**src/rtl/fft_frame_loader.sv**
```systemverilog
// fft_frame_loader: ping-pong loader that packs serial (a,b) sample pairs into parallel frames
module fft_frame_loader #(
  parameter int SAMPLE_W  = 4,
  parameter int FRAME_LEN = 8
) (
  input  logic                            clk,
  input  logic                            rst,
  input  logic                            in_valid,
  output logic                            in_ready,
  input  logic [SAMPLE_W-1:0]             in_a,
  input  logic [SAMPLE_W-1:0]             in_b,
  input  logic                            flush,
  output logic                            frame_valid,
  input  logic                            frame_ready,
  output logic [FRAME_LEN*SAMPLE_W-1:0]   frame_a,
  output logic [FRAME_LEN*SAMPLE_W-1:0]   frame_b,
  output logic [$clog2(FRAME_LEN)-1:0]    fill_idx,
  output logic [1:0]                      frames_pending,
  output logic                            overflow
);
  localparam int IW = $clog2(FRAME_LEN);
  localparam int FW = FRAME_LEN * SAMPLE_W;
  logic [1:0]    bank_full_q, bank_full_d;
  logic          wr_bank_q, wr_bank_d, rd_bank_q, rd_bank_d;
  logic          overflow_q, overflow_d;
  logic [IW-1:0] wr_idx_q, wr_idx_d;
  logic [FW-1:0] a_q [2];
  logic [FW-1:0] b_q [2];
  logic          accept, last, consume;
  assign in_ready       = !bank_full_q[wr_bank_q] && !flush;
  assign frame_valid    = bank_full_q[rd_bank_q];
  assign frame_a        = a_q[rd_bank_q];
  assign frame_b        = b_q[rd_bank_q];
  assign fill_idx       = wr_idx_q;
  assign frames_pending = {1'b0, bank_full_q[0]} + {1'b0, bank_full_q[1]};
  assign overflow       = overflow_q;
  assign accept         = in_valid && in_ready;
  assign last           = accept && (wr_idx_q == IW'(FRAME_LEN - 1));
  assign consume        = frame_valid && frame_ready;
  always_comb begin
    bank_full_d = bank_full_q;
    if (last) bank_full_d[wr_bank_q] = 1'b1;
    if (consume) bank_full_d[rd_bank_q] = 1'b0;
    wr_bank_d  = wr_bank_q ^ last;
    rd_bank_d  = rd_bank_q ^ consume;
    wr_idx_d   = flush ? '0 : accept ? wr_idx_q + IW'(1) : wr_idx_q;
    overflow_d = overflow_q || (in_valid && !in_ready && !flush);
  end
  always_ff @(posedge clk) begin
    if (rst) begin
      bank_full_q <= '0;
      wr_bank_q   <= 1'b0;
      rd_bank_q   <= 1'b0;
      wr_idx_q    <= '0;
      overflow_q  <= 1'b0;
      a_q         <= '{default: '0};
      b_q         <= '{default: '0};
    end else begin
      bank_full_q <= bank_full_d;
      wr_bank_q   <= wr_bank_d;
      rd_bank_q   <= rd_bank_d;
      wr_idx_q    <= wr_idx_d;
      overflow_q  <= overflow_d;
      if (accept) begin
        a_q[wr_bank_q][wr_idx_q*SAMPLE_W +: SAMPLE_W] <= in_a;
        b_q[wr_bank_q][wr_idx_q*SAMPLE_W +: SAMPLE_W] <= in_b;
      end
    end
  end
endmodule

```
**config.mk**
```make
export PLATFORM = ihp-sg13g2
export DESIGN_NAME = fft_frame_loader
export DESIGN_NICKNAME = d
export VERILOG_FILES = /design/src/rtl/fft_frame_loader.sv
export SDC_FILE = /design/constraint.sdc
export NUM_CORES = 1
export LEC_CHECK = 0
export BUFFER_PORTS_ARGS = -buffer_cell sg13g2_buf_4
export CAP_MARGIN = 25
export CORE_MARGIN = 20
export CORE_UTILIZATION = 55
export CTS_BUF_LIST = sg13g2_buf_4
export CTS_CLUSTER_DIAMETER = 120
export DETAILED_ROUTE_END_ITERATION = 16
export HOLD_SLACK_MARGIN = 0.06
export PLACE_DENSITY = 0.89
export SYNTH_ARGS = -nofsm -noshare
export SYNTH_HDL_FRONTEND = slang
export SYNTH_SLANG_ARGS = --single-unit
```
**constraint.sdc**
```tcl
create_clock -name clk -period 1.2 [get_ports clk]
set_input_delay 0.06 -clock clk [delete_from_list [all_inputs] [get_ports clk]]
set_output_delay 0.06 -clock clk [all_outputs]
set_load 0.005 [all_outputs]
```
* Word level (Yosys, flattened, before mapping) *
Cells that the tools add are included.

storage, ports and cells
  register bits = 136
  input port bits = 13
  output and inout bits = 72
  word-level logic and storage cells = 64

operators by class
  add/sub/neg operators = 3
  magnitude comparators = 7
  equality and inequality tests = 1
  shifts and indexed selects = 3
  multiplexer cells = 20
  bitwise gates (word level) = 7
  reduce and logical (&&, ||, !) cells = 14

operators with widths
  operator                   count
  $mux W32                   7
  $bwmux W64                 2
  $shiftx A4 B34 Y32         2
  $neg A5 Y34                1
  $shift A4 B34 Y32 const A  1
  $demux W32 S1              1
  $logic_and A1 B1 Y1        9
  $mux W1                    6
  $ge A2 B2 Y1 const B       2
  $lt A1 B2 Y1 const B       2
  $mux W2                    2
  $not A1 Y2                 2
  $add A3 B1 Y3 const B      1
  $eq A3 B3 Y1 const B       1
  $logic_not A1 Y1           3
  $add A1 B1 Y2              1
  $and A2 B2 Y2              1
  $demux W1 S1               2
  $ge A1 B1 Y1 const B       2
  $lt A2 B1 Y1 const B       1
  $not A2 Y2                 1
  $or A2 B2 Y2               1
  $reduce_or A2 Y1           1
  $xor A1 B1 Y1              2
  $logic_or A1 B1 Y1         1

* Depth between registers and ports, before layout *
Gate-level depths: netlist of the first run.

  depth after elaboration = 9
  mapped depth = 7
  gate-level depth less buffers = 4

* Worst setup path after synthesis of the first run *
OpenSTA, ideal clock, no wires.

  path type = register to register
  from = register bank_full_q[0]
  to = register b_q[60] (netlist name)
  library setup time = 0.128 ns
  data arrival time = 0.881 ns
  required time = 1.072 ns
  setup slack = 0.192 ns
  cell stages (with the launch flop) = 8
  buffers on the path = 3
  period minus slack after synthesis = 1.008 ns
  cells stage by stage = dfrbpq_1 -> buf_8 -> or2_1 -> buf_8 -> nor3_2 -> buf_8 -> nand2_2 -> a21oi_1

between the ends
  longest elaborated chain between the ends = 5

ends and longest elaborated chain
  element                                     RTL line  RTL
  start: declaration                          23        logic [1:0] bank_full_q, bank_full_d;
  start signal: assignment                    59        bank_full_q <= bank_full_d;
  $mux W1 (not written as such) (2 in a row)  30        assign in_ready = !bank_full_q[wr_bank_q] && !flush;
  $logic_not A1 Y1                            30
  $logic_and A1 B1 Y1                         30
  $logic_and A1 B1 Y1                         37        assign accept = in_valid && in_ready;
  end signal: indexed assignment              66        b_q[wr_bank_q][wr_idx_q*SAMPLE_W +: SAMPLE_W] <= in_b;
  end: declaration                            28        logic [FW-1:0] b_q [2];

Every way passes these cells. The select of a mux whose other input is x is not followed.
A chain may end at the register's enable or synchronous reset.

* Final worst setup path of the first run *
  from = register wr_idx_q[0], in the netlist fill_idx[0]
  to = register b_q[61] (netlist name)

between the ends
  longest elaborated chain between the ends = 5
  elaborated cells between the ends (all ways) = 6
  classes of those cells = add/sub (1); shift (2); mux (3)

ends and longest elaborated chain
  element                         RTL line  RTL
  start: declaration              26        logic [IW-1:0] wr_idx_q, wr_idx_d;
  start signal: assignment        62        wr_idx_q <= wr_idx_d;
  $neg A5 Y34 (*)                 66
  $shift A4 B34 Y32               66
  $mux W32 (not written as such)  66
  $demux W32 S1                   66
  $bwmux W64 (*)                  66

Mark *: on every way between the ends. The rest lies on a longest branch, timed or not.

==> results.yml, run 1 <==
timing:
  report.final.hold_viol_count: 0
  fmax_mhz: 868
  relSlewSlack_pct: 89.8
  finClkSkew_ps: 16.7
  finalWorstSetupSlack_ps: 48.1
  min_period_over_period_pct: 96.0
  drv_fanout: 1
  setup_viol: 0
  rsz0062_at_grt: "true"
  slew_violations: 0
  fin_crit_ps: 1150
  whs_ps: 226
  max_slew.worst_pin.slew_ps: 256
setup_path:
  worstPathRequired_ps: 1460
  critPathKind: "reg2reg"
  cp-endpoint: "b_q[61]"
  r2r_start: "fill_idx[0]"
  worst-path-stages: 6
  crit_path_cell_trace: "buf_2 > nand3_1 > nor3_2 > buf_1 > nand2b_1 > a21oi_1"
  cp_slowest_stage_delay_ps: 260
  crit_fanout: 8
  crit_path_start_kind: "flop"
  worst-path-buf-inv: 2
  reg2reg_slack_ps: 50
  r2r_cells: 6
  critPathSlowestCell: "dfrbpq_1"
  cp-end-kind: "flop"
  r2r-end: "b_q[61]"
  arrival_ps: 1410
  critPathTopFamily: "simple AND/OR/NAND/NOR gates"
  critPathLaunch: "fill_idx[0]"
final_layout:
  area_growth_pct: 26.6
  antenna_cells: 0
  nets: 1060
  post-route-cell-area_um2: 16400
  fillCellCount: 963
  drive_gt1_share_pct: 23.5
clocking:
  cts_made_buffers: 49
  clockBufferDepth: 3
  cts_tree: "built"
  cts_num_sinks: 136
  clk_pin_slew_ps: 40
  cts_max_level: 5
  clk_latency_ps: 390
  clock-root-buffer: "buf_4"
min_path:
  hold_class: "in2reg"
  min-delay-start: "flush"
place:
  port_buffers: 84
  place_area_um2: 15100
  place_ws_ps: 19.1
  hpwl_um: 19500
  gp_congestion: 0.505
power_and_ir_drop:
  intPower_w: 0.00778
  ir_drop_mv: 10.8
  p_leak_nw: 502
  power_per_cell_area_nw_per_um2: 563
  comb_power_share_pct: 3.8
  switching_share_pct: 15.5
  p_sw_w: 0.00143
  clkPwrFrac_pct: 29.5
  power_w: 0.00921
  seqPwrFrac_pct: 66.8
synthesis:
  ys_seq_elements: 136
  yosys_warnings: 1
  yosysUniqueCellTypes: 34
  seq_area_frac_synth_pct: 51.6
  syn-cell-area_um2: 12900
  avgSynthCellArea_um2: 17.8
  synthCells: 726
  synth_flop_cell: "dfrbpq_1"
route:
  viasPerCell: 5.69
  ant_nets: 0
  vias: 5990
  routed_wirelength_um: 27300
  wl_per_cell_um: 26.0
  drt_iter0_drc: 474
  drc: 0
  drt_pass1_iterations: 9
floorplanning:
  core.rowCount: 39
  fp.dieH_um: 193
  n_tap_cell: 0
  core_um2: 22600
  io_pins: 85
  dieWidth_um: 193
  start_util_pct: 57.2
  dieArea_um2: 37400
grt:
  antenna_found_initial: 0
  overflow: 0
  track_usage_pct: 9.82
  grt_max_degree: 17
  grt_pass1_vias: 6125
  grt_pass1_wl_um: 42100
job:
  cap_viol_max_count: 0
run_status:
  status: "finished, violations left"
  violations: "max-fanout violations"
## Yosys cell counts, drive strengths merged (2+ instances only)
master  instances  share of area, %
dfrbpq        136                52
nand4          13               1.1
xnor2           3              0.34
nor2b          13              0.91
a21oi         124               9.8
or2             2              0.14
buf            70               7.0
nor2            7              0.42
inv             3              0.14
nor3           10              0.93
nand2b         12              0.93
nand2         236                13
nor4           11               1.9
nand3           3              0.21
mux2           73                10
and2            2              0.14
## worst register-to-register path, stage by stage, from the launching register on
cell and delay, ps:
dfrbpq_1 260, buf_2 160, nand3_1 160, nor3_2 130
buf_1 170, nand2b_1 100, a21oi_1 60
## cell families (layout without fill, tap and decap cells)
family | count (synthesis) | after routing | share of synthesized area (%)
compound gates | 127 | 127 | 10.1
xor+xnor | 4 | 4 | 0.449
buf+inv | 74 | 266 | 7.27
flops | 136 | 136 | 51.6
mux | 73 | 73 | 10.2
other cells | 1 | 136 | 0.0562
simple gates | 311 | 311 | 20.3
## per-stage QoR
| step | util, % | cells | TNS [ps] |
|---|---|---|---|
| 2_1_floorplan | - | 861 | 0 |
| 3_5_place_dp | 67.0 | 979 | 0 |
| 4_1_cts | 71.4 | 1048 | 0 |
| 3_3_place_gp | 66.9 | 977 | 0 |
| 5_1_grt | 72.5 | 1053 | -103 |
| 6_report | 72.5 | 1053 | 0 |
## final cells by class
class | count | area (um^2) | area share (%)
flip-flops and latches | 136 | 6670 | 40.7
multi-input cells | 515 | 5330 | 32.6
repair buffers | 206 | 2600 | 15.9
tie cells | 136 | 987 | 6.03
clock buffers | 49 | 711 | 4.35
clock inverters | 8 | 43.5 | 0.266
inverters | 3 | 18.1 | 0.111
## how the worst min path moves through the flow
stage	end	cells past startpoint
floorplan	fill_idx[1]	1
global placement	fill_idx[0]	2
finish	fill_idx[0]	3
detailed placement	fill_idx[2]	2
global route	fill_idx[1]	3
CTS	fill_idx[2]	3
## sequential cells by signal (all words and copies together), names as in the netlist
signal / cells
a_q: 64
b_q: 64
fill_idx: 3
bank_full_q: 2
overflow: 1
rd_bank_q: 1
wr_bank_q: 1
## cells in the final DEF, fill, tap and decap left out
master,n
nor2b_1,11
and2_1,2
tiehi,136
nand3_1,3
nor2_1,6
dfrbpq_1,133
inv_1,10
inv_2,1
xor2_1,1
or2_1,2
buf_16,1
nand2b_2,2
a22oi_1,1
nand2_2,9
xnor2_1,3
buf_4,146
buf_8,13
mux2_1,71
o21ai_1,1
a21oi_1,97
nand3b_1,1
nor4_2,11
nand4_1,13
mux2_2,2
nand2_1,227
dlygate4sd3_1,12
nor2_2,1
a21oi_2,27
or4_1,1
nand2b_1,10
dfrbpq_2,3
buf_2,24
a21o_1,1
nor3_2,5
nor3_1,5
buf_1,59
nor2b_2,2
## per-layer routing
metal | share of wire (%) | GRT usage [%] | wire [um] | up-vias
Metal5 | 0.015 | 0 | 4 | -
Metal4 | 4.6 | 0.0842 | 1270 | 3
Metal1 | - | - | - | 3041
Metal2 | 54 | 25.9 | 14800 | 2737
Metal3 | 41 | 14.6 | 11200 | 209
## what timing repair did
item,CTS,global route
endpoints found under the setup margin,58,151
hold buffers,12,0
hold endpoints to repair,81,0
resized for setup,12,29
setup buffers,0,11
pin swaps,0,7
## power groups by stage
stage / registers [W] / clock network, W / logic, W
CTS: 0.00615 / 0.00271 / 0.000327
finish: 0.00615 / 0.00271 / 0.000347
floorplan: 0.00622 / 0 / 0.000222
global placement: 0.00622 / 0 / 0.000296
detailed placement: 0.00622 / 0 / 0.000300
global route: 0.00615 / 0.00293 / 0.000379
No activity file was read; power rests on OpenSTA's default activity.
==> inputs of run 2 (changes only) <==
RECOVER_POWER = 25   (was default)
SETUP_SLACK_MARGIN = 0.1   (was default)
==> run 2 against run 1 <==
Compared with the run above:
- sequential share of layout area decreased by 2.0 points
- die area unchanged
- combinational power increased by 6.6%
- sequential power about the same
- largest power group unchanged
- design area increased by 5.3%
- register-to-register slack improved by 20 ps
- clock skew decreased by 5.6 ps
- power increased by 0.76%
- fmax increased by 0.85%
- the flow still finishes with violations (max-fanout violations)
- via count increased by 5.1%
==> results.yml, run 2 (synthesis gave the netlist of run 1 again) <==
route:
  wl_metal2_um: 16200
  drt_iter0_drc: 497
  metal3_length_um: 11800
  viasPerCell: 5.88
  drc: 0
  ant_nets: 0
  routed_wirelength_um: 29700
  drt_pass1_iterations: 5
  metal4_length_um: 1710
  vias: 6296
  wl_per_cell_um: 27.7
final_layout:
  area_growth_pct: 33.4
  final_common_cell: "nand2_1"
  fin_util_pct: 76.3
  antenna_cells: 0
  layout_common_cells: "nand2_1 (187), buf_4 (149), tiehi (136)"
  drive_gt1_share_pct: 32.7
  nets: 1078
  post-route-cell-area_um2: 17200
timing:
  report.final.hold_viol_count: 0
  drv_fanout: 1
  relSlewSlack_pct: 87.0
  finClkSkew_ps: 11.1
  setup_viol: 0
  max_slew.worst_pin.slew_ps: 326
  min_period_over_period_pct: 95.2
  slew_violations: 0
  fin_crit_ps: 1140
  fmax_mhz: 875
  rsz0062_at_grt: "true"
setup_path:
  critPathKind: "reg2out"
  cp_slowest_stage_delay_ps: 210
  cp-end-kind: "primary output"
  crit_path_start_kind: "flop"
  worst-path-buf-inv: 3
  r2r_cells: 6
  critPathSlowestCell: "dfrbpq_2"
  worstPathRequired_ps: 1140
  crit_path_cell_trace: "buf_8 > buf_4 > mux2_1 > buf_4"
  r2r_start: "fill_idx[0]"
  crit_fanout: 7
  critPathTopFamily: "buffers and inverters"
  reg2reg_slack_ps: 70
  crit_top_cell: "buf_4"
  arrival_ps: 1080
  r2r-end: "a_q[9]"
job:
  cap_viol_max_count: 0
clocking:
  cts_max_level: 5
  cts_made_buffers: 49
  cts_tree: "built"
  cts_num_sinks: 136
  clk_latency_ps: 390
  clockBufferDepth: 3
  clock-root-buffer: "buf_4"
  clk_pin_slew_ps: 40
place:
  hpwl_um: 19500
  place_area_um2: 15100
  port_buffers: 84
  gp_congestion: 0.505
min_path:
  whs_endpoint: "fill_idx[2]"
  min-delay-start: "flush"
  hold_class: "in2reg"
  hold_depth: 5
power_and_ir_drop:
  p_sw_w: 0.00150
  ir_drop_mv: 8.79
  seqPwrFrac_pct: 66.3
  switching_share_pct: 16.1
  power_per_cell_area_nw_per_um2: 539
  p_leak_nw: 481
  clkPwrFrac_pct: 29.7
  intPower_w: 0.00779
  comb_power_share_pct: 4.0
floorplanning:
  core_um2: 22600
  dieWidth_um: 193
  io_pins: 85
  core.rowCount: 39
  n_tap_cell: 0
  dieArea_um2: 37400
  start_util_pct: 57.2
  fp.dieH_um: 193
grt:
  grt_max_degree: 17
  track_usage_pct: 9.93
  overflow: 0
  antenna_found_initial: 0
  grt_pass1_vias: 6214
  grt_pass1_wl_um: 42700
run_status:
  violations: "max-fanout violations"
  status: "finished, violations left"
run 2: changes by cell type in the layout (fill, tap and decap cells not counted), moves of 4 or more:
cell	delta
nand2_2	+40
buf_1	-4
a21oi_2	+33
a21oi_1	-33
nand2_1	-40
buf_8	+18
run 2: area by class of cell:
| class | instances | area [um^2] |
|---|---|---|
| sequential | 136 | 6670 |
| multi-input combinational | 515 | 5680 |
| fill | 853 | 5340 |
| timing repair buffer | 224 | 3120 |
| tie | 136 | 987 |
| clock buffer | 49 | 711 |
| clock inverter | 8 | 43.5 |
| inverter | 3 | 18.1 |
run 2: worst max path at each step:
stage	from	end	slack, ps	cells past startpoint
4_1_cts	rd_bank_q	frame_a[13]	60	4
6_report	rd_bank_q	frame_a[31]	60	4
5_1_grt	rd_bank_q	frame_a[30]	-4	4
2_1_floorplan	bank_full_q[0]	b_q[60]	190	7
3_3_place_gp	in_valid	a_q[56]	60	7
3_5_place_dp	in_valid	a_q[44]	20	7
run 2: tightest hold or removal path, cell delays in order:
cell,delay [ps]
buf_4,80
nand2b_2,150
nor3_1,70
xnor2_1,70
nor3_1,30
run 2: stage by stage:
stage	power, W	setup TNS (ps)	cells	hold WS, ps	worst slack (ps)
2_1_floorplan	0.00644	0	861	119	192
3_3_place_gp	0.00651	0	977	225	62.6
3_5_place_dp	0.00652	0	979	222	19.1
4_1_cts	0.00919	0	1055	99.4	60.1
5_1_grt	0.00950	-6.98	1071	79.4	-3.95
6_report	0.00928	0	1071	105	57.7
run 2: repair_timing:
item / CTS / global route
setup buffers: 7 / 16
hold endpoints to repair: 81 / 0
hold buffers: 12 / 0
pin swaps: 0 / 42
gates resized for setup: 45 / 144
endpoints found under the setup margin: 133 / 194
run 2: power groups by stage:
stage / combinational [W] / clock (W) / sequential, W
after floorplan: 0.000222 / 0 / 0.00622
after global placement: 0.000296 / 0 / 0.00622
after detailed placement: 0.000300 / 0 / 0.00622
after CTS: 0.000327 / 0.00271 / 0.00615
after global routing: 0.000402 / 0.00295 / 0.00615
final: 0.000370 / 0.00276 / 0.00615
run 2: routing by layer:
metal | up-vias | share of wire (%) | track usage, %
Metal1 | 3077 | - | -
Metal2 | 2953 | 54 | 26.1
Metal3 | 264 | 40 | 14.7
Metal4 | 2 | 5.8 | 0.241
Metal5 | - | 0.010 | 0
==> inputs of run 3 (changes only) <==
CORE_ASPECT_RATIO = 0.5   (was default)
==> run 3 against run 2 <==
Compared with the run above:
- the run ends with max-fanout violations, negative setup slack unresolved
- sequential power about the same
- hold slack better by 92 ps
- final cell count is essentially flat
- power is 1.1% higher
==> results.yml, run 3 (synthesis gave the netlist of run 1 again) <==
timing:
  slew_violations: 0
  finClkSkew_ps: 23.5
  setup_viol: 14
  report.final.hold_viol_count: 0
  rsz0062_at_grt: "true"
  max_slew.worst_pin.slew_ps: 290
  min_period_over_period_pct: 101
  whs_ps: 196
  drv_fanout: 1
  finalWorstSetupSlack_ps: -13.6
  fmax_mhz: 824
  relSlewSlack_pct: 88.4
  fin_crit_ps: 1210
place:
  hpwl_um: 20200
  place_area_um2: 15100
  port_buffers: 84
  gp_congestion: 0.489
route:
  vias: 7022
  drt_iter0_drc: 668
  wl_metal2_um: 17700
  wl_per_cell_um: 33.0
  routed_wirelength_um: 35400
  drc: 0
  drt_pass1_iterations: 5
  metal3_length_um: 13500
  viasPerCell: 6.55
  metal4_length_um: 4060
  ant_nets: 0
setup_path:
  critPathSlowestCell: "dfrbpq_1"
  critPathKind: "reg2reg"
  cp-end-kind: "flop"
  crit_fanout: 8
  worstPathRequired_ps: 1450
  arrival_ps: 1470
  crit_path_start_kind: "flop"
  crit_path_cell_trace: "buf_2 > nor2b_2 > nand4_1 > buf_2 > nand2_1 > a21oi_1"
  crit_top_cell: "buf_2"
  cp_slowest_stage_delay_ps: 280
final_layout:
  antenna_cells: 0
  drive_gt1_share_pct: 25.7
  final_common_cell: "nand2_1"
  post-route-cell-area_um2: 16900
  nets: 1079
  fin_util_pct: 76.7
  area_growth_pct: 31.1
  layout_common_cells: "nand2_1 (225), buf_4 (141), tiehi (136)"
power_and_ir_drop:
  p_leak_nw: 478
  ir_drop_mv: 9.03
  power_per_cell_area_nw_per_um2: 554
  power_w: 0.00939
floorplanning:
  core_um2: 22100
  io_pins: 85
  fp.dieH_um: 148
  core.rowCount: 27
  n_tap_cell: 0
  start_util_pct: 58.5
  dieWidth_um: 257
  dieArea_um2: 38100
grt:
  grt_pass1_vias: 6281
  top_usage_layer: "Metal2"
  overflow: 0
  grt_use_metal2_pct: 27.3
  grt_pass1_wl_um: 45200
  grt_max_degree: 17
  antenna_found_initial: 0
  track_usage_pct: 10.3
  metal3_usage_pct: 14.6
  metal4_usage_pct: 0.899
clocking:
  cts_made_buffers: 49
  cts_max_level: 5
  clockBufferDepth: 3
  clock-root-buffer: "buf_4"
  clk_latency_ps: 390
  cts_tree: "built"
  cts_num_sinks: 136
  clk_pin_slew_ps: 50
min_path:
  hold_class: "in2reg"
run_status:
  violations: "max-fanout violations, negative setup slack"
  status: "finished, violations left"
job:
  cap_viol_max_count: 0
==> run 3: changes by cell type in the layout (fill, tap and decap cells not counted), moves of 8 or more <==
cell / change
a21oi_1: +31
buf_4: -8
nand2_1: +38
nand2_2: -38
buf_1: +9
a21oi_2: -31
==> run 3: power by group <==
group          internal, W  switching [W]  total (W)
Sequential         0.00614     0.00000732    0.00615
Combinational     0.000134       0.000249   0.000382
Clock              0.00151        0.00135    0.00286
==> run 3: critical path, delay by kind of cell (launching register included) <==
family,cells,cell delay [ps]
AO/OA/AOI/OAI,1,90
flip-flops,1,280
buffers and inverters,2,300
AND/OR/NAND/NOR,3,400
==> run 3: cell type report <==
cell class                 count  area [um^2]
sequential                   136         6670
timing repair buffer         225         3110
multi-input combinational    515         5400
tie                          136          987
fill                         765         5150
clock buffer                  49          711
inverter                       3         18.1
clock inverter                 8         43.5
==> run 3: what timing repair did <==
action / CTS / global route
resized for setup: 51 / 56
pin swaps: 3 / 9
setup buffers: 13 / 11
endpoints found under the hold margin: 55 / 3
setup endpoints to repair: 160 / 198
hold buffers: 12 / 1
==> run 3: path summary, 6_finish.rpt <==
| check | end | cells after the start | slack (ps) | from |
|---|---|---|---|---|
| min reg2reg | b_q[47] | 2 | 300 | b_q[47] |
| max reg2reg | b_q[4] | 6 | -10 | fill_idx[0] |
| min | overflow | 5 | 200 | flush |
| max | b_q[4] | 6 | -10 | fill_idx[0] |
==> run 3: per-layer routing <==
metal / vias up / share of wire (%)
Metal1: 3085 / -
Metal2: 3325 / 50
Metal3: 590 / 38
Metal4: 22 / 11
Metal5: - / 0.28
==> run 3: metrics by stage <==
step	cells	worst slack [ps]	TNS (ps)
final	1072	-13.6	-78.9
after global routing	1072	-69.4	-3340
after CTS	1060	28.2	0
after detailed placement	978	15.9	0
after global placement	978	68.2	0
after floorplan	861	192	0
